Note: the PDK is modified. The flow below ran on ASAP7 with modified .lib files, in which the cells' delays, pin capacitances and power were randomly rescaled. The results are therefore not those of the original ASAP7. The other PDK files (.lef, .gds, wire RC) are unchanged.

## src/rtl/mult_div_unit.sv

```systemverilog
// Iterative shift-add multiply / restoring divide producing {hi, lo}.
// Define MDU_SIGNED_EN to honour op_signed (magnitude/negation logic).
module mult_div_unit #(
    parameter int DATA_BITS = 32
) (
    input  logic                   clk,
    input  logic                   rst,
    input  logic                   start,
    input  logic                   op_div,
    input  logic                   op_signed,
    input  logic [DATA_BITS-1:0]   a,
    input  logic [DATA_BITS-1:0]   b,
    output logic                   busy,
    output logic                   ready,
    output logic [2*DATA_BITS-1:0] result
);

    localparam int W  = DATA_BITS;
    localparam int CW = $clog2(DATA_BITS) + 1;

    typedef enum logic [1:0] {IDLE, RUN, FIX, DONE} state_t;

    state_t           state_q, state_d;
    logic [CW-1:0]    cnt_q, cnt_d;
    logic [2*W-1:0]   acc_q, acc_d;
    logic [W-1:0]     opnd_q, opnd_d;
    logic [2*W-1:0]   result_q, result_d;
    logic             busy_q, busy_d;
    logic             ready_q, ready_d;

    logic [W-1:0]     mag_a, mag_b;
    logic [W:0]       mul_sum;
    logic [W:0]       div_shift, div_diff;
    logic [2*W-1:0]   step, fixed;
    logic             accept;

`ifdef MDU_SIGNED_EN
    logic div_q, div_d;
    logic neg_q, neg_d;
    logic rneg_q, rneg_d;
    logic sa, sb;
`else
    logic unused_sign;
    assign unused_sign = op_signed;
`endif

    // Operand magnitudes, one RUN iteration and FIX-stage correction
    always_comb begin
        mag_a = a;
        mag_b = b;
`ifdef MDU_SIGNED_EN
        sa = op_signed & a[W-1];
        sb = op_signed & b[W-1];
        if (sa) mag_a = -a;
        if (sb) mag_b = -b;
`endif
        mul_sum   = {1'b0, acc_q[2*W-1:W]}
                  + (acc_q[0] ? {1'b0, opnd_q} : '0);
        div_shift = {acc_q[2*W-1:W], acc_q[W-1]};
        div_diff  = div_shift - {1'b0, opnd_q};
        fixed     = acc_q;
`ifdef MDU_SIGNED_EN
        if (div_q) begin
            if (neg_q)  fixed[W-1:0]   = -acc_q[W-1:0];
            if (rneg_q) fixed[2*W-1:W] = -acc_q[2*W-1:W];
        end else if (neg_q) begin
            fixed = -acc_q;
        end
        if (op_div_run()) step = '0;
`endif
        if (div_mode()) begin
            if (!div_diff[W])
                step = {div_diff[W-1:0], acc_q[W-2:0], 1'b1};
            else
                step = {div_shift[W-1:0], acc_q[W-2:0], 1'b0};
        end else begin
            step = {mul_sum, acc_q[W-1:1]};
        end
    end

    // Next-state, datapath and registered-output selection
    always_comb begin
        state_d  = state_q;
        cnt_d    = cnt_q;
        acc_d    = acc_q;
        opnd_d   = opnd_q;
        result_d = result_q;
        accept   = 1'b0;
`ifdef MDU_SIGNED_EN
        div_d    = div_q;
        neg_d    = neg_q;
        rneg_d   = rneg_q;
`endif
        unique case (state_q)
            IDLE: accept = start;
            RUN: begin
                acc_d = step;
                cnt_d = cnt_q + CW'(1);
                if (cnt_q == CW'(W - 1)) state_d = FIX;
            end
            FIX: begin
                result_d = fixed;
                state_d  = DONE;
            end
            DONE: begin
                accept  = start;
                state_d = IDLE;
            end
        endcase
        if (accept) begin
            state_d = RUN;
            cnt_d   = '0;
            acc_d   = {{W{1'b0}}, op_div ? mag_a : mag_b};
            opnd_d  = op_div ? mag_b : mag_a;
`ifdef MDU_SIGNED_EN
            div_d   = op_div;
            neg_d   = sa ^ sb;
            rneg_d  = sa;
`endif
        end
        busy_d  = (state_d == RUN) || (state_d == FIX);
        ready_d = (state_d == DONE);
    end

    // State register with synchronous reset
    always_ff @(posedge clk) begin
        if (rst) begin
            state_q  <= IDLE;
            cnt_q    <= '0;
            acc_q    <= '0;
            opnd_q   <= '0;
            result_q <= '0;
            busy_q   <= 1'b0;
            ready_q  <= 1'b0;
`ifdef MDU_SIGNED_EN
            div_q    <= 1'b0;
            neg_q    <= 1'b0;
            rneg_q   <= 1'b0;
`endif
        end else begin
            state_q  <= state_d;
            cnt_q    <= cnt_d;
            acc_q    <= acc_d;
            opnd_q   <= opnd_d;
            result_q <= result_d;
            busy_q   <= busy_d;
            ready_q  <= ready_d;
`ifdef MDU_SIGNED_EN
            div_q    <= div_d;
            neg_q    <= neg_d;
            rneg_q   <= rneg_d;
`endif
        end
    end

    // Operation kind held across RUN for the iteration mux
    logic mode_q;
    always_ff @(posedge clk) begin
        if (rst)         mode_q <= 1'b0;
        else if (accept) mode_q <= op_div;
    end

    function automatic logic div_mode();
        return mode_q;
    endfunction

`ifdef MDU_SIGNED_EN
    function automatic logic op_div_run();
        return 1'b0;
    endfunction
`endif

    assign busy   = busy_q;
    assign ready  = ready_q;
    assign result = result_q;

endmodule
```

## config.mk

```make
export PLATFORM = asap7
export DESIGN_NAME = mult_div_unit
export DESIGN_NICKNAME = d
export VERILOG_FILES = /design/src/rtl/mult_div_unit.sv
export SDC_FILE = /design/constraint.sdc
export NUM_CORES = 1
export LEC_CHECK = 0
export BC_NLDM_LIB_FILES = /design/modified/asap7sc7p5t_AO_RVT_FF_nldm_211120.lib /design/modified/asap7sc7p5t_INVBUF_RVT_FF_nldm_220122.lib /design/modified/asap7sc7p5t_OA_RVT_FF_nldm_211120.lib /design/modified/asap7sc7p5t_SIMPLE_RVT_FF_nldm_211120.lib /design/modified/asap7sc7p5t_SEQ_RVT_FF_nldm_220123.lib
export BUFFER_PORTS_ARGS = -buffer_cell BUFx2_ASAP7_75t_R
export CORE_MARGIN = 1
export CORE_UTILIZATION = 45
export CORNER = BC
export DETAILED_ROUTE_END_ITERATION = 10
export GPL_TIMING_DRIVEN = 0
export PLACE_DENSITY = 0.69
export SLEW_MARGIN = 20
export SYNTH_ARGS = -nofsm -noshare
export SYNTH_HDL_FRONTEND = slang
export SYNTH_SLANG_ARGS = --single-unit
```

## constraint.sdc

```tcl
# times in ps, capacitances in fF
create_clock -name clk -period 590 [get_ports clk]
set_clock_uncertainty 5 [all_clocks]
set_input_delay 118 -clock clk [delete_from_list [all_inputs] [get_ports clk]]
set_output_delay 118 -clock clk [all_outputs]
set_load 1 [all_outputs]
```

## asap7_excerpts/config.mk

```make
# From asap7/config.mk (excerpt)
# A value set with ?= is a default, which the design's own settings replace.
export DONT_USE_CELLS          = *x1p*_ASAP7* *xp*_ASAP7*
export DONT_USE_CELLS          += SDF* ICG*
export PLACE_DENSITY ?= 0.60
export MIN_ROUTING_LAYER       ?= M2
export MIN_CLK_ROUTING_LAYER   ?= M4
export MAX_ROUTING_LAYER       ?= M7
```

## asap7_excerpts/tech.lef

```lef
# From asap7/lef/asap7_tech_1x_201209.lef (excerpt)
LAYER M2
  TYPE ROUTING ;
  DIRECTION HORIZONTAL ;
  WIDTH 0.018 ;
  PITCH 0.045 0.036 ;
END M2
LAYER M3
  TYPE ROUTING ;
  DIRECTION VERTICAL ;
  PITCH 0.036 ;
  WIDTH 0.018 ;
END M3
LAYER M4
  TYPE ROUTING ;
  DIRECTION HORIZONTAL ;
  PITCH 0.048 ;
  WIDTH 0.024 ;
END M4
LAYER M5
  TYPE ROUTING ;
  DIRECTION VERTICAL ;
  PITCH 0.048 ;
  WIDTH 0.024 ;
END M5
LAYER M6
  TYPE ROUTING ;
  DIRECTION HORIZONTAL ;
  PITCH 0.064 ;
  WIDTH 0.032 ;
END M6
LAYER M7
  TYPE ROUTING ;
  DIRECTION VERTICAL ;
  PITCH 0.064 ;
  WIDTH 0.032 ;
  TYPE ROUTING ;
  DIRECTION VERTICAL ;
END M7
# From asap7/lef/asap7sc7p5t_28_R_1x_220121a.lef (excerpt)
SITE asap7sc7p5t
  CLASS CORE ;
  SIZE 0.054 BY 0.270 ;
END asap7sc7p5t
```

## asap7_excerpts/setRC.tcl

```tcl
# From asap7/setRC.tcl (excerpt)
# Resistance in kohm and capacitance in fF, per um of wire. Final timing uses extracted values instead.
set_layer_rc -layer M2 -resistance 4.62311E-02 -capacitance 1.84542E-01
set_layer_rc -layer M3 -resistance 3.63251E-02 -capacitance 1.53955E-01
set_layer_rc -layer M4 -resistance 2.03083E-02 -capacitance 1.89434E-01
set_layer_rc -layer M5 -resistance 1.93005E-02 -capacitance 1.71593E-01
set_layer_rc -layer M6 -resistance 1.18619E-02 -capacitance 1.76146E-01
set_layer_rc -layer M7 -resistance 1.25311E-02 -capacitance 1.47030E-01
set_wire_rc -signal -resistance 3.23151E-02 -capacitance 1.73323E-01
set_wire_rc -clock -resistance 5.13971E-02 -capacitance 1.44549E-01
```

## asap7_excerpts/modified/cells.lib

```liberty
/* modified .lib: these are not the original PDK's values */
/* Excerpt of the modified library that the flow read. Cells: for some kinds of gate, the type with
   the most total area after synthesis (run 1). It also covers part of the worst setup path after
   synthesis (run 1). Some of that path's arcs have their delay table, with only the index points
   near the path's slews and loads. Where several tables fit an arc's edges, the slowest sets its
   delay; tables that set no delay on this path are left out. Further tables are examples, with
   their first few index points only. All files have the units and conditions of the first.
   Everything else is left out. */
/* /design/modified/asap7sc7p5t_AO_RVT_FF_nldm_211120.lib (modified) */
library (asap7sc7p5t_AO_RVT_FF_nldm_211120) {
  delay_model : table_lookup;
  capacitive_load_unit (1,ff);
  leakage_power_unit : "1pW";
  time_unit : "1ps";
  voltage_unit : "1V";
  input_threshold_pct_fall : 50;
  input_threshold_pct_rise : 50;
  nom_voltage : 0.77;
  output_threshold_pct_fall : 50;
  output_threshold_pct_rise : 50;
  slew_lower_threshold_pct_fall : 10;
  slew_lower_threshold_pct_rise : 10;
  slew_upper_threshold_pct_fall : 90;
  slew_upper_threshold_pct_rise : 90;
  lu_table_template (delay_template_7x7_x1) {
    variable_1 : input_net_transition;
    variable_2 : total_output_net_capacitance;
  }
  cell (AO21x1_ASAP7_75t_R) {
    area : 0.08748;
    leakage_power () {
      value : 128.764;
    }
    pin (Y) {
      direction : output;
      function : "(A1 * A2) + (B)";
      max_capacitance : 46.08;
    }
    pin (A1) {
      direction : input;
      capacitance : 0.77501;
      rise_capacitance : 0.77501;
      fall_capacitance : 0.764496;
    }
    pin (A2) {
      direction : input;
      capacitance : 0.792716;
      rise_capacitance : 0.792716;
      fall_capacitance : 0.792501;
    }
    pin (B) {
      direction : input;
      capacitance : 0.793079;
      rise_capacitance : 0.783523;
      fall_capacitance : 0.793079;
    }
  }
  cell (AO221x1_ASAP7_75t_R) {
    area : 0.1458;
    pin (Y) {
      direction : output;
      function : "(A1 * A2) + (B1 * B2) + (C)";
      max_capacitance : 46.08;
      timing () {
        related_pin : "A2";
        timing_sense : positive_unate;
        timing_type : combinational;
        when : "(A1 * !B1 * !B2 * !C)";
        cell_rise (delay_template_7x7_x1) {
          index_1 ("5, 10");
          index_2 ("0.72, 1.44");
          values ( \
            "15.9862, 18.0658", \
            "16.762, 18.8379" \
          );
        }
      }
    }
    pin (A1) {
      direction : input;
      capacitance : 0.655498;
      rise_capacitance : 0.6461;
      fall_capacitance : 0.655498;
    }
    pin (A2) {
      direction : input;
      capacitance : 0.612765;
      rise_capacitance : 0.60921;
      fall_capacitance : 0.612765;
    }
    pin (B1) {
      direction : input;
      capacitance : 0.713044;
      rise_capacitance : 0.713026;
      fall_capacitance : 0.713044;
    }
    pin (B2) {
      direction : input;
      capacitance : 0.671983;
      rise_capacitance : 0.671983;
      fall_capacitance : 0.665639;
    }
    pin (C) {
      direction : input;
      capacitance : 0.668015;
      rise_capacitance : 0.65836;
      fall_capacitance : 0.668015;
    }
  }
}
/* /design/modified/asap7sc7p5t_INVBUF_RVT_FF_nldm_220122.lib (modified) */
library (asap7sc7p5t_INVBUF_RVT_FF_nldm_211120) {
  lu_table_template (delay_template_7x7_x1) {
    variable_1 : input_net_transition;
    variable_2 : total_output_net_capacitance;
  }
  cell (BUFx2_ASAP7_75t_R) {
    area : 0.0729;
    leakage_power () {
      value : 126.119;
    }
    pin (Y) {
      direction : output;
      function : "A";
      max_capacitance : 92.16;
    }
    pin (A) {
      direction : input;
      capacitance : 0.55396;
      rise_capacitance : 0.55396;
      fall_capacitance : 0.553638;
    }
  }
  cell (BUFx6f_ASAP7_75t_R) {
    area : 0.1458;
    pin (Y) {
      direction : output;
      function : "A";
      max_capacitance : 184.32;
      timing () {
        related_pin : "A";
        timing_sense : positive_unate;
        timing_type : combinational;
        cell_fall (delay_template_7x7_x1) {
          index_1 ("20, 40");
          index_2 ("5.76, 11.52, 23.04");
          values ( \
            "10.4891, 12.0611, 14.8738", \
            "13.1022, 14.7471, 17.6204" \
          );
        }
      }
    }
    pin (A) {
      direction : input;
      capacitance : 1.27983;
      rise_capacitance : 1.27983;
      fall_capacitance : 1.27644;
    }
  }
  cell (INVx1_ASAP7_75t_R) {
    area : 0.04374;
    leakage_power () {
      value : 54.1429;
    }
    pin (Y) {
      direction : output;
      function : "!A";
      max_capacitance : 46.08;
      timing () {
        related_pin : "A";
        timing_sense : negative_unate;
        timing_type : combinational;
        cell_fall (delay_template_7x7_x1) {
          index_1 ("20, 40, 80");
          index_2 ("2.88, 5.76");
          values ( \
            "10.7692, 15.9369", \
            "14.0207, 20.4374", \
            "18.0158, 26.7202" \
          );
        }
      }
    }
    pin (A) {
      direction : input;
      capacitance : 0.683716;
      rise_capacitance : 0.683678;
      fall_capacitance : 0.683716;
    }
  }
}
/* /design/modified/asap7sc7p5t_OA_RVT_FF_nldm_211120.lib (modified) */
library (asap7sc7p5t_OA_RVT_FF_nldm_211120) {
  lu_table_template (delay_template_7x7_x1) {
    variable_1 : input_net_transition;
    variable_2 : total_output_net_capacitance;
  }
  power_lut_template (power_template_7x7_x1) {
    variable_1 : input_transition_time;
    variable_2 : total_output_net_capacitance;
  }
  cell (OA211x2_ASAP7_75t_R) {
    area : 0.11664;
    leakage_power () {
      value : 113.166;
    }
    pin (Y) {
      direction : output;
      function : "(A1 * B * C) + (A2 * B * C)";
      max_capacitance : 92.16;
      internal_power () {
        related_pin : "C";
        when : "(!A1 * A2 * B)";
        rise_power (power_template_7x7_x1) {
          index_1 ("5, 10, 20");
          index_2 ("1.44, 2.88, 5.76");
          values ( \
            "0.186241, 0.191109, 0.198603", \
            "0.184514, 0.189217, 0.196776", \
            "0.18237, 0.186344, 0.188662" \
          );
        }
      }
    }
    pin (A1) {
      direction : input;
      capacitance : 0.660223;
      rise_capacitance : 0.6547;
      fall_capacitance : 0.660223;
    }
    pin (A2) {
      direction : input;
      capacitance : 0.695911;
      rise_capacitance : 0.695482;
      fall_capacitance : 0.695911;
    }
    pin (B) {
      direction : input;
      capacitance : 0.533161;
      rise_capacitance : 0.533161;
      fall_capacitance : 0.524955;
    }
    pin (C) {
      direction : input;
      capacitance : 0.545658;
      rise_capacitance : 0.545658;
      fall_capacitance : 0.535753;
    }
  }
  cell (OA21x2_ASAP7_75t_R) {
    area : 0.10206;
    pin (Y) {
      direction : output;
      function : "(A1 * B) + (A2 * B)";
      max_capacitance : 92.16;
      timing () {
        related_pin : "B";
        timing_sense : positive_unate;
        timing_type : combinational;
        when : "(A1 * A2)";
        cell_fall (delay_template_7x7_x1) {
          index_1 ("5, 10, 20");
          index_2 ("1.44, 2.88");
          values ( \
            "11.8443, 13.824", \
            "13.4284, 15.3836", \
            "16.3331, 18.3237" \
          );
        }
      }
      timing () {
        related_pin : "B";
        timing_sense : positive_unate;
        timing_type : combinational;
        when : "(A1 * !A2)";
        cell_fall (delay_template_7x7_x1) {
          index_1 ("5, 10");
          index_2 ("1.44, 2.88, 5.76");
          values ( \
            "11.8442, 13.8992, 17.4369", \
            "13.4151, 15.4711, 19.0161" \
          );
        }
      }
    }
    pin (A1) {
      direction : input;
      capacitance : 0.754396;
      rise_capacitance : 0.744346;
      fall_capacitance : 0.754396;
    }
    pin (A2) {
      direction : input;
      capacitance : 0.791158;
      rise_capacitance : 0.791158;
      fall_capacitance : 0.791074;
    }
    pin (B) {
      direction : input;
      capacitance : 0.776312;
      rise_capacitance : 0.776312;
      fall_capacitance : 0.767687;
    }
  }
}
/* /design/modified/asap7sc7p5t_SIMPLE_RVT_FF_nldm_211120.lib (modified) */
library (asap7sc7p5t_SIMPLE_RVT_FF_nldm_250407) {
  lu_table_template (delay_template_7x7) {
    variable_1 : input_net_transition;
    variable_2 : total_output_net_capacitance;
  }
  power_lut_template (power_template_7x7) {
    variable_1 : input_transition_time;
    variable_2 : total_output_net_capacitance;
  }
  cell (AND2x2_ASAP7_75t_R) {
    area : 0.08748;
    cell_leakage_power : 185.521;
    leakage_power () {
      value : 185.521;
    }
    pin (Y) {
      direction : output;
      function : "(A * B)";
      max_capacitance : 92.16;
      timing () {
        related_pin : "A";
        timing_sense : positive_unate;
        timing_type : combinational;
        cell_fall (delay_template_7x7) {
          index_1 ("5, 10, 20");
          index_2 ("1.44, 2.88");
          values ( \
            "14.641, 16.8746", \
            "16.3249, 18.5586", \
            "19.6175, 21.8524" \
          );
        }
      }
    }
    pin (A) {
      direction : input;
      capacitance : 0.695598;
      rise_capacitance : 0.695598;
      fall_capacitance : 0.68171;
    }
    pin (B) {
      direction : input;
      capacitance : 0.709724;
      rise_capacitance : 0.708651;
      fall_capacitance : 0.709724;
    }
  }
  cell (FAx1_ASAP7_75t_R) {
    area : 0.20412;
    pin (CON) {
      direction : output;
      function : "(!A * !B) + (!A * !CI) + (!B * !CI)";
      max_capacitance : 46.08;
      timing () {
        related_pin : "CI";
        timing_sense : negative_unate;
        timing_type : combinational;
        when : "(!A * B)";
        cell_rise (delay_template_7x7) {
          index_1 ("5, 10, 20");
          index_2 ("1.44, 2.88, 5.76");
          values ( \
            "9.54635, 13.7105, 21.9249", \
            "10.3441, 14.5382, 22.7787", \
            "12.0294, 16.2279, 24.4985" \
          );
        }
      }
    }
    pin (SN) {
      direction : output;
      function : "(A * B * !CI) + (A * !B * CI) + (!A * B * CI) + (!A * !B * !CI)";
      max_capacitance : 46.08;
    }
    pin (A) {
      direction : input;
      capacitance : 2.18631;
      rise_capacitance : 2.18631;
      fall_capacitance : 2.1843;
    }
    pin (B) {
      direction : input;
      capacitance : 2.39892;
      rise_capacitance : 2.39542;
      fall_capacitance : 2.39892;
    }
    pin (CI) {
      direction : input;
      capacitance : 1.76688;
      rise_capacitance : 1.76447;
      fall_capacitance : 1.76688;
    }
  }
  cell (MAJx2_ASAP7_75t_R) {
    area : 0.13122;
    cell_leakage_power : 191.955;
    leakage_power () {
      value : 191.955;
    }
    pin (Y) {
      direction : output;
      function : "(A * B) + (A * C) + (B * C)";
      max_capacitance : 92.16;
    }
    pin (A) {
      direction : input;
      capacitance : 0.706295;
      rise_capacitance : 0.706295;
      fall_capacitance : 0.705968;
    }
    pin (B) {
      direction : input;
      capacitance : 1.33825;
      rise_capacitance : 1.32643;
      fall_capacitance : 1.33825;
    }
    pin (C) {
      direction : input;
      capacitance : 1.15245;
      rise_capacitance : 1.14973;
      fall_capacitance : 1.15245;
    }
  }
  cell (NAND2x1_ASAP7_75t_R) {
    area : 0.08748;
    cell_leakage_power : 86.1669;
    leakage_power () {
      value : 86.1669;
    }
    pin (Y) {
      direction : output;
      function : "(!A) + (!B)";
      max_capacitance : 46.08;
      timing () {
        related_pin : "A";
        timing_sense : negative_unate;
        timing_type : combinational;
        cell_rise (delay_template_7x7) {
          index_1 ("5, 10");
          index_2 ("0.72, 1.44, 2.88");
          values ( \
            "5.81621, 7.3179, 10.237", \
            "7.04549, 8.55615, 11.4951" \
          );
        }
      }
    }
    pin (A) {
      direction : input;
      capacitance : 1.00345;
      rise_capacitance : 1.00345;
      fall_capacitance : 0.972138;
    }
    pin (B) {
      direction : input;
      capacitance : 1.00491;
      rise_capacitance : 1.00341;
      fall_capacitance : 1.00491;
    }
  }
  cell (NOR2x1_ASAP7_75t_R) {
    area : 0.08748;
    cell_leakage_power : 50.0015;
    leakage_power () {
      value : 50.0015;
    }
    pin (Y) {
      direction : output;
      function : "(!A * !B)";
      max_capacitance : 46.08;
      timing () {
        related_pin : "A";
        timing_sense : negative_unate;
        timing_type : combinational;
        cell_rise (delay_template_7x7) {
          index_1 ("5, 10, 20");
          index_2 ("0.72, 1.44");
          values ( \
            "5.49154, 7.02048", \
            "6.47794, 8.05568", \
            "7.74874, 9.62984" \
          );
        }
      }
    }
    pin (A) {
      direction : input;
      capacitance : 1.44896;
      rise_capacitance : 1.40016;
      fall_capacitance : 1.44896;
    }
    pin (B) {
      direction : input;
      capacitance : 1.46857;
      rise_capacitance : 1.46857;
      fall_capacitance : 1.46597;
    }
  }
  cell (OR3x1_ASAP7_75t_R) {
    area : 0.08748;
    cell_leakage_power : 140.517;
    leakage_power () {
      value : 140.517;
    }
    pin (Y) {
      direction : output;
      function : "(A) + (B) + (C)";
      max_capacitance : 46.08;
    }
    pin (A) {
      direction : input;
      capacitance : 0.875951;
      rise_capacitance : 0.875951;
      fall_capacitance : 0.874306;
    }
    pin (B) {
      direction : input;
      capacitance : 0.821671;
      rise_capacitance : 0.805956;
      fall_capacitance : 0.821671;
    }
    pin (C) {
      direction : input;
      capacitance : 0.865999;
      rise_capacitance : 0.848438;
      fall_capacitance : 0.865999;
    }
  }
  cell (OR4x1_ASAP7_75t_R) {
    area : 0.10206;
    pin (Y) {
      direction : output;
      function : "(A) + (B) + (C) + (D)";
      max_capacitance : 46.08;
      timing () {
        related_pin : "D";
        timing_sense : positive_unate;
        timing_type : combinational;
        cell_fall (delay_template_7x7) {
          index_1 ("10, 20, 40");
          index_2 ("0.72, 1.44");
          values ( \
            "22.0688, 24.4843", \
            "23.334, 25.7562", \
            "25.3304, 27.8039" \
          );
        }
      }
    }
    pin (A) {
      direction : input;
      capacitance : 0.880286;
      rise_capacitance : 0.880286;
      fall_capacitance : 0.878209;
    }
    pin (B) {
      direction : input;
      capacitance : 0.822284;
      rise_capacitance : 0.806873;
      fall_capacitance : 0.822284;
    }
    pin (C) {
      direction : input;
      capacitance : 0.820528;
      rise_capacitance : 0.803552;
      fall_capacitance : 0.820528;
    }
    pin (D) {
      direction : input;
      capacitance : 0.844794;
      rise_capacitance : 0.826338;
      fall_capacitance : 0.844794;
    }
  }
  cell (XNOR2x2_ASAP7_75t_R) {
    area : 0.16038;
    cell_leakage_power : 191.413;
    leakage_power () {
      value : 191.413;
    }
    pin (Y) {
      direction : output;
      function : "(A * B) + (!A * !B)";
      max_capacitance : 92.16;
      timing () {
        related_pin : "A";
        timing_sense : non_unate;
        timing_type : combinational;
        cell_rise (delay_template_7x7) {
          index_1 ("5, 10");
          index_2 ("1.44, 2.88");
          values ( \
            "15.9662, 17.7121", \
            "16.8558, 18.6059" \
          );
        }
      }
      internal_power () {
        related_pin : "B";
        rise_power (power_template_7x7) {
          index_1 ("5, 10, 20");
          index_2 ("1.44, 2.88");
          values ( \
            "1.58876, 1.61384", \
            "1.57358, 1.59716", \
            "1.56438, 1.58843" \
          );
        }
      }
    }
    pin (A) {
      direction : input;
      capacitance : 0.984838;
      rise_capacitance : 0.979005;
      fall_capacitance : 0.984838;
    }
    pin (B) {
      direction : input;
      capacitance : 0.923049;
      rise_capacitance : 0.923049;
      fall_capacitance : 0.835577;
    }
  }
}
/* /design/modified/asap7sc7p5t_SEQ_RVT_FF_nldm_220123.lib (modified) */
library (asap7sc7p5t_SEQ_RVT_FF_nldm_220123) {
  lu_table_template (delay_template_7x7) {
    variable_1 : input_net_transition;
    variable_2 : total_output_net_capacitance;
  }
  power_lut_template (passive_power_template_7x1) {
    variable_1 : input_transition_time;
  }
  cell (DFFHQNx1_ASAP7_75t_R) {
    area : 0.2916;
    leakage_power () {
      value : 256.187;
    }
    pin (QN) {
      direction : output;
      function : "IQN";
      max_capacitance : 46.08;
      timing () {
        related_pin : "CLK";
        timing_sense : non_unate;
        timing_type : rising_edge;
        cell_fall (delay_template_7x7) {
          index_1 ("5, 10");
          index_2 ("2.88, 5.76");
          values ( \
            "41.1498, 49.9212", \
            "42.664, 51.4345" \
          );
        }
      }
    }
    pin (CLK) {
      direction : input;
      capacitance : 0.485469;
      rise_capacitance : 0.481228;
      fall_capacitance : 0.485469;
      internal_power () {
        when : "(!D * !QN)";
        fall_power (passive_power_template_7x1) {
          index_1 ("5, 10");
          values ( \
            "0.832129, 0.825412" \
          );
        }
      }
    }
    pin (D) {
      direction : input;
      capacitance : 0.577855;
      rise_capacitance : 0.577855;
      fall_capacitance : 0.575908;
    }
    ff (IQN,IQNN) {
      clocked_on : "CLK";
      next_state : "!D";
    }
  }
}
```

The following results are with the modified .lib, not the original.
# == Word level (Yosys, flattened, before mapping) ==
# Index checks and enable logic that the tools add are counted.
# totals
out_inout_bits,66
elab_cells,35
register_bits,171
# classes
n_addsub,3
n_reduce_logical,5
n_eq_ne,7
n_mux,11
# op_table
operator,n
32-bit 2-to-1 mux,5
64-bit 2-to-1 mux,2
32-bit by 32-bit adder with 33-bit output,1
33-bit by 32-bit subtractor with 33-bit output,1
"2-bit equality test, second input constant",4
"6-bit by 1-bit adder with 6-bit output, second input constant",1
"6-bit by 5-bit equality test with 1-bit output, second input constant",1
2-bit one-hot mux with 3 select lines,1
"2-bit by 1-bit equality test with 1-bit output, second input constant",2
2-bit 2-to-1 mux,2
2-bit OR reduction,2
2-bit zero test,1
2-bit nonzero test,1
1-bit logical OR,1
1-bit 2-to-1 mux,1

# == Longest topological paths before layout ==
# Gate-level depths: netlist (run 1).
# depth
ltp_word,6
mapped_depth,22
ltp_nobuf,13

# == Worst setup path after synthesis (run 1) ==
# OpenSTA, ideal clock, no wires.
# synth_timing
path_type,register -> register
start,reg acc_q[0]
end,reg acc_q[47]
path_stages_with_launch,23
path_buffers,9
period_less_slack_ps,406.0
setup_time_ps,15.1
path_slack_ps,184.0
t_required_ps,569.9
arrival_ps,385.9
path_cell_list,DFFHQNx1 > BUFx6f > BUFx3 > BUFx2 > BUFx2 > BUFx2 > BUFx2 > BUFx2 > BUFx2 > BUFx2 > OR2x2 > FAx1 > INVx1 > OR4x1 > OA21x2 > AO211x2 > AND2x2 > OA222x2 > OR3x1 > OA21x2 > XNOR2x2 > AO221x1 > AND3x1
# synth_via
elab_chain_len,3
# synth_lines
item,line_no,source
from (decl),25,"logic [2*W-1:0] acc_q, acc_d;"
from (signal assigned),130,acc_q <= '0;
from (signal assigned),143,acc_q <= acc_d;
32-bit 2-to-1 mux,58,"+ (acc_q[0] ? {1'b0, opnd_q} : '0);"
32-bit by 32-bit adder with 33-bit output,58,
64-bit 2-to-1 mux,71,if (div_mode()) begin
# No other way between the ends.
# A chain may end at the register's enable or synchronous reset.

# == Final worst setup path (run 1) ==
# layout_timing
start,reg acc_q[0]
end,reg acc_q[51]
# The elaborated chain is that of the path after synthesis.

# == Cells and area after synthesis (run 1), for the excerpt's cell types ==
# synth_cell_usage
cell,n,total_area_um2
DFFHQNx1,171,49.864
XNOR2x2,132,21.170
OA211x2,147,17.146
AO21x1,158,13.822
BUFx2,164,11.956
AND2x2,125,10.935
NAND2x1,113,9.885
OR3x1,89,7.786
NOR2x1,88,7.698
OA21x2,73,7.450
INVx1,161,7.042
MAJx2,47,6.167
AO221x1,41,5.978
OR4x1,22,2.245
BUFx6f,3,0.437
FAx1,2,0.408
types not in the excerpt (26),292,36.625
total,1828,216.615

# == Slew, load and delay along the worst setup path after synthesis (run 1) ==
# OpenSTA, ideal clock, no wires.
# synth_path_start
path_type,register -> register
launch_clk_at_ps,0.0
# synth_arcs
cell,arc,edges,in_slew_ps,output_load_fF,arc_delay_ps
DFFHQNx1,CLK->QN,rise->fall,0.0,3.75,42.3
BUFx6f,A->Y,fall->fall,28.5,9.96,12.8
BUFx3,A->Y,fall->fall,7.2,12.02,13.0
BUFx2,A->Y,fall->fall,13.2,9.74,15.6
BUFx2,A->Y,fall->fall,15.6,8.34,15.0
BUFx2,A->Y,fall->fall,13.7,9.94,15.8
BUFx2,A->Y,fall->fall,15.9,8.94,15.5
BUFx2,A->Y,fall->fall,14.5,9.24,15.4
BUFx2,A->Y,fall->fall,14.9,8.75,15.2
BUFx2,A->Y,fall->fall,14.2,10.30,16.1
OR2x2,B->Y,fall->fall,16.4,1.77,17.0
FAx1,CI->CON,fall->rise,7.8,1.61,10.5
INVx1,A->Y,rise->fall,20.9,3.22,11.5
OR4x1,D->Y,fall->fall,14.9,0.77,22.9
OA21x2,B->Y,fall->fall,8.5,2.19,14.0
AO211x2,A2->Y,fall->fall,9.5,1.22,14.4
AND2x2,A->Y,fall->fall,5.8,1.69,15.3
OA222x2,C2->Y,fall->fall,7.8,2.61,24.5
OR3x1,C->Y,fall->fall,12.2,0.77,17.8
OA21x2,B->Y,fall->fall,7.5,0.98,12.0
XNOR2x2,A->Y,fall->rise,6.8,1.46,16.3
AO221x1,A2->Y,rise->rise,6.9,0.75,16.4
AND3x1,B->Y,rise->rise,8.1,0.58,16.7
# synth_path_end
arrival_ps,385.9
t_required_ps,569.9
path_slack_ps,184.0

The following results are with the modified .lib, not the original.
==> impl_metrics.ini, run 1 <==
[logic_synthesis]
postSynthCellCount = 1828
netlist_area_um2 = 217
ys_seq_area_share_pct = 23.0
synth_seq_cells = 171
ys_warn_count = 1
syn_nets = 1899
synth.avg_cell_area_um2 = 0.118
synthArstFlopShare_pct = 0
ys.flop_type = DFFHQNx1
synth_cell_types = 42

[detailed_routing]
wl_m2_um = 2330
vias = 18300
top_layer_used = M6
vias_per_cell = 8.51
m4_length_um = 817
wl_per_cell_um = 3.00
wl_m3_um = 3170
drt_iter0_drc = 485
drt_first_pass_iters = 4
routed_wl_um = 6460
ant_nets = 0
drc = 0

[clock_tree]
cts_hold_buf = 0
post-cts-setup-buffers = 0
clkLatencyLatePin_ps = 39
post_cts_resized = 0
tritoncts = built
cts_num_sinks = 171
cts_htree_levels = 4
clock_path_buffers = 2
clk_pin_slew_ps = 8
root_buffer = BUFx8
numCtsBuffers = 17

[cells_and_area]
nets = 2049
fillCellCount = 2466
instances_no_fill = 2150
diodes = 0
final_util_pct = 50.5
syn2layout_area_growth_pct = 10.1
drive_gt1_share_pct = 48.6

[setup_path]
cp_slowest_cell = DFFHQNx1
worstRegToRegCells = 22
path_cells = BUFx6f > BUFx3 > BUFx2 > BUFx2 > BUFx2 > BUFx2 > BUFx2 > BUFx2 > BUFx2 > OR2x2 > FAx1 > INVx1 > OA21x2 > OA21x2 > AO211x2 > AND2x2 > OA222x2 > OA21x2 > XNOR2x2 > AO21x1 > OA211x2 > OA21x2
critical_path.max_stage_delay_ps = 47
cp_max_fo = 10
r2r-end = acc_q[51]
worstPathArrival_ps = 481
cp_common_cell = BUFx2
worstPathRequired_ps = 606
path_class = reg -> reg
crit_path_end_kind = flip-flop
r2r_start = acc_q[0]
rrSetupSlack_ps = 125
start_kind = flip-flop

[grt]
grt_max_degree = 17
grt_pass1_wl_um = 9390
grt.overflow.total = 0
grt_pass1_vias = 15900
track_usage_pct = 13.2

[outcome]
outcome = completed

[die]
die_width_um = 23.9
die_h_um = 23.9
start_util_pct = 45.9
num_io_pins = 135
core_area_um2 = 472
die-area_um2 = 573
std_cell_rows = 80

[sta]
finalHoldViolCount = 0
fmax_ghz = 2.15
tightest_slew_ps = 76.9
fin_crit_sh_pct = 78.9
period_minus_slack_ps = 465
maxSlewHeadroom_pct = 76.0
rsz0062_at_grt = false
fin_ws_ps = 125
hold_ws_ps = 38.3
fin_tns_setup_ps = 0
final_max_slew_viol_count = 0
finalSetupViolCount = 0

[power_and_ir_drop]
vdd_drop_max_uv = 5530
leakage_nw = 252
p_per_area_mw_per_mm2 = 7830

[hold_path]
whs_endpoint = cnt_q[5]
hp-start = cnt_q[5]
hp-class = reg -> reg
holdPathStages = 3

[job]
drv_cap = 0

[placed_design]
io_buffers = 131
dp_cells = 2119
hpwl_um = 5060
place_congestion = 0.619
place_ws_ps = 134
-- where the power goes --
part / total, W / switching [W] / internal, W
registers: 0.000558 / 0.0000201 / 0.000538
logic: 0.000715 / 0.000370 / 0.000345
clock network: 0.000593 / 0.000210 / 0.000383
-- critical path, delay by kind of cell (launching register included) --
kind | cells | cell delay, ps
AOI/OAI and AO/OA | 8 | 147
xor gates and xnor gates | 1 | 17
adders and majority gates | 1 | 10
buffers and inverters | 10 | 173
DFF | 1 | 47
and+or+nand+nor | 2 | 34
-- kinds of logic (layout without fill, tap and decap cells) --
group / after synthesis / in the layout / synth area share (%)
AOI/OAI and AO/OA: 555 / 555 / 30.0
xor gates and xnor gates: 143 / 143 / 10.6
adders and majority gates: 49 / 49 / 3.04
buffers and inverters: 333 / 495 / 9.15
DFF: 171 / 171 / 23.0
and+or+nand+nor: 577 / 577 / 24.2
-- layout make-up --
type | count | area (um2) | share of cell area [%]
repair buffers | 131 | 9.55 | 4.01
plain buffers | 170 | 12.7 | 5.31
inverters | 163 | 7.16 | 3.00
flip-flops and latches | 171 | 49.9 | 20.9
multi-input cells | 1324 | 147 | 61.6
clock inverters | 10 | 1.28 | 0.538
well taps | 160 | 4.67 | 1.96
clock buffers | 21 | 6.30 | 2.64
-- per-stage QoR --
| step | total power, W | area [um2] |
|---|---|---|
| floorplan | 0.00118 | 217 |
| global placement | 0.00127 | 231 |
| detailed placement | 0.00127 | 231 |
| CTS | 0.00186 | 238 |
| global route | 0.00190 | 238 |
| finish | 0.00187 | 238 |
-- worst max path at each step --
stage          slack (ps)      from         to
2_1_floorplan         184  acc_q[0]  acc_q[47]
3_3_place_gp          134  acc_q[0]  acc_q[57]
3_5_place_dp          134  acc_q[0]  acc_q[57]
4_1_cts               133  acc_q[0]  acc_q[51]
5_1_grt               119  acc_q[0]  acc_q[59]
6_report              125  acc_q[0]  acc_q[51]
-- layout by cell type, fill, tap and decap left out, types with 7 or more instances in the layout --
cell	synthesis	routed
AOI221x1	8	8
OR2x2	67	67
OAI21x1	15	15
AOI211x1	28	28
BUFx16f	0	18
INVx1	161	161
OR5x1	14	14
AOI21x1	31	31
NOR2x1	88	88
OA211x2	147	147
AND2x2	125	125
XNOR2x2	132	132
OR3x1	89	89
OA21x2	73	73
OA22x2	10	10
AND3x1	36	36
AO221x1	41	41
BUFx2	164	295
AO22x1	11	11
XOR2x2	11	11
DFFHQNx1	171	171
NAND2x1	113	113
MAJx2	47	47
OR4x1	22	22
NOR3x1	9	9
AND4x1	7	7
AO21x1	158	158
-- cells in the mapped netlist (3+ instances only) --
cell	number	area (um2)
AO22x1	11	1.44
OAI21x1	15	1.75
OR2x2	67	5.86
INVx1	161	7.04
MAJx2	47	6.17
NAND2x1	113	9.89
NOR3x1	9	1.44
AO32x1	5	0.583
BUFx2	164	12.0
AOI211x1	28	4.90
AO221x1	41	5.98
AOI21x1	31	3.62
BUFx3	3	0.262
XNOR2x2	132	21.2
AO33x2	4	0.583
AO21x1	158	13.8
OR3x1	89	7.79
AND2x2	125	10.9
OR4x1	22	2.25
NAND3x1	6	0.962
AO211x2	3	0.700
OR5x1	14	1.63
OA21x2	73	7.45
NOR2x1	88	7.70
OA22x2	10	1.46
AND3x1	36	3.15
OAI22x1	5	0.729
XOR2x2	11	1.76
DFFHQNx1	171	49.9
AOI221x1	8	1.63
AND4x1	7	0.714
OA211x2	147	17.1
OA31x2	5	1.09
BUFx6f	3	0.437
AO31x2	4	0.933
-- state kept, by name (all words and copies together), names as in the netlist --
| register | cells |
|---|---|
| busy | 1 |
| state_q | 2 |
| cnt_q | 6 |
| result | 64 |
| mode_q | 1 |
| opnd_q | 32 |
| ready | 1 |
| acc_q | 64 |
-- layer usage --
metal / global-route usage, % / up-vias
M6: 0 / 0
M4: 4.34 / 162
M3: 27.1 / 1502
M1: - / 6649
M5: 2.64 / 4
M7: 0 / -
M2: 30.2 / 9978
No activity file was read; power rests on OpenSTA's default activity.
==> inputs of run 2 (changes only) <==
PLACE_DENSITY = 0.71   (was 0.69)
clock period = 415 ps   (was 590 ps; I/O delays follow)
The following results are with the modified .lib, not the original.
==> impl_metrics.ini, run 2 (synthesis gave the netlist of run 1 again) <==
[setup_path]
cp_common_cell = BUFx3
worstPathRequired_ps = 431
path_buf_inv = 7
crit_path_end_kind = flip-flop
cp_top_family = buffers and inverters
start_kind = flip-flop
cp_max_fo = 28
critical_path.max_stage_delay_ps = 39
path_cells = BUFx6f > BUFx6f > BUFx2 > BUFx3 > BUFx3 > BUFx3 > OR2x2 > FAx1 > INVx1 > OR4x1 > OA21x2 > AO211x2 > AND2x2 > OA222x2 > OR3x1 > OA21x2 > XNOR2x2 > AO221x1 > AND3x1
cp_slowest_cell = DFFHQNx1
worstPathArrival_ps = 427
path_class = reg -> reg

[sta]
period_minus_slack_ps = 410
fin_ws_ps = 4.59
hold_ws_ps = 37.1
fmax_ghz = 2.44
finalSetupViolCount = 0
finalHoldViolCount = 0
final_max_slew_viol_count = 0
tightest_slew_ps = 76.4
maxSlewHeadroom_pct = 76.1
fin_crit_sh_pct = 98.9
rsz0062_at_grt = false

[cells_and_area]
fillCellCount = 2495
multi_input_area_um2 = 147
diodes = 0
layout_commonest_cell = BUFx2
syn2layout_area_growth_pct = 10.3
seqCellArea_um2 = 49.9
drive_gt1_share_pct = 48.6
nets = 2047
final_cell_mix = 290 x BUFx2, 171 x DFFHQNx1, 161 x INVx1

[die]
die-area_um2 = 573
start_util_pct = 45.9
std_cell_rows = 80
num_io_pins = 135
core_area_um2 = 472
die_width_um = 23.9
die_h_um = 23.9

[detailed_routing]
drt_iter0_drc = 526
drc = 0
vias = 18300
routed_wl_um = 6380
ant_nets = 0
drt_first_pass_iters = 4
vias_per_cell = 8.53
wl_per_cell_um = 2.97

[power_and_ir_drop]
p_comb_share_pct = 39.0
power_frac_seq_pct = 30.5
p_per_area_mw_per_mm2 = 10900
leakage_nw = 251
switching_share_pct = 33.1
power_switching_w = 0.000859
vdd_drop_max_uv = 6340
clockPowerShare_pct = 30.4
p_int_w = 0.00174

[grt]
grt.overflow.total = 0
grt_max_degree = 29
grt_pass1_wl_um = 9300
grt_pass1_vias = 16100
track_usage_pct = 13.0

[placed_design]
hpwl_um = 5020
place_ws_ps = -41.6
io_buffers = 131
place_congestion = 0.623

[clock_tree]
clk_pin_slew_ps = 8
root_buffer = BUFx8
cts_num_sinks = 171
clock_path_buffers = 2
cts_hold_buf = 0
tritoncts = built
cts_htree_levels = 4
clkLatencyLatePin_ps = 42
numCtsBuffers = 17

[hold_path]
hp-class = reg -> reg

[outcome]
outcome = completed

[job]
drv_cap = 0
## run 2: cell types whose count changed in the layout (fill, tap and decap cells not counted)
cell and change:
BUFx8 -2, CKINVDCx8 +1, BUFx3 +3, INVx6 -4, INVx3 +2, BUFx6f +1
CKINVDCx5p33 +5, CKINVDCx6p67 -1, BUFx16f -2, INVx5 +1, BUFx2 -5
## run 2: stage by stage
stage | instance area [um2] | util [%] | power, W | TNS (ps) | instances
after CTS | 239 | 50.6 | 0.00258 | 0 | 2150
after floorplan | 217 | - | 0.00167 | 0 | 1828
after global placement | 231 | 48.9 | 0.00180 | -309 | 2119
final | 239 | 50.6 | 0.00260 | 0 | 2149
after detailed placement | 231 | 48.9 | 0.00180 | -315 | 2119
after global routing | 239 | 50.6 | 0.00264 | 0 | 2149
## run 2: tightest hold or removal path, stage by stage (launching register included)
cell	delay, ps
DFFHQNx1	33
INVx1	6
NAND2x1	8
AOI21x1	5
## run 2: final timing paths
check	start	to	cells after the start	slack (ps)
setup reg to reg	acc_q[0]	acc_q[47]	19	5
hold / removal	cnt_q[5]	cnt_q[5]	3	37
hold reg to reg	cnt_q[5]	cnt_q[5]	3	37
setup / recovery	acc_q[0]	acc_q[47]	19	5
## run 2: power by group through the flow
stage                     sequential [W]  combinational (W)  clock (W)
final                           0.000793            0.00101   0.000790
after global routing            0.000793            0.00104   0.000813
after CTS                       0.000794            0.00100   0.000788
after detailed placement        0.000806           0.000999          0
after global placement          0.000806           0.000995          0
after floorplan                 0.000801           0.000871          0
## run 2: repair_timing
item | 4_1_cts | 5_1_grt
setup buffers | 1 | 0
endpoints found under the setup margin | 11 | 7
gates cloned | 0 | 0
gates resized for setup | 3 | 3
## run 2: cell type report
type,instances,area share [%]
tap,160,1.95
inverter,163,3.00
clock buffer,18,2.25
timing repair buffer,132,4.04
multi-input combinational,1324,61.5
sequential,171,20.9
buffer,167,5.25
clock inverter,14,1.11
## run 2: routing by layer
| layer | GRT usage [%] | wire (um) | share of wire, % |
|---|---|---|---|
| M4 | 4.22 | 829 | 13 |
| M6 | 0 | 0 | 0 |
| M2 | 30.1 | 2300 | 36 |
| M3 | 26.0 | 3070 | 48 |
| M5 | 3.24 | 174 | 2.7 |
| M7 | 0 | 0 | 0 |
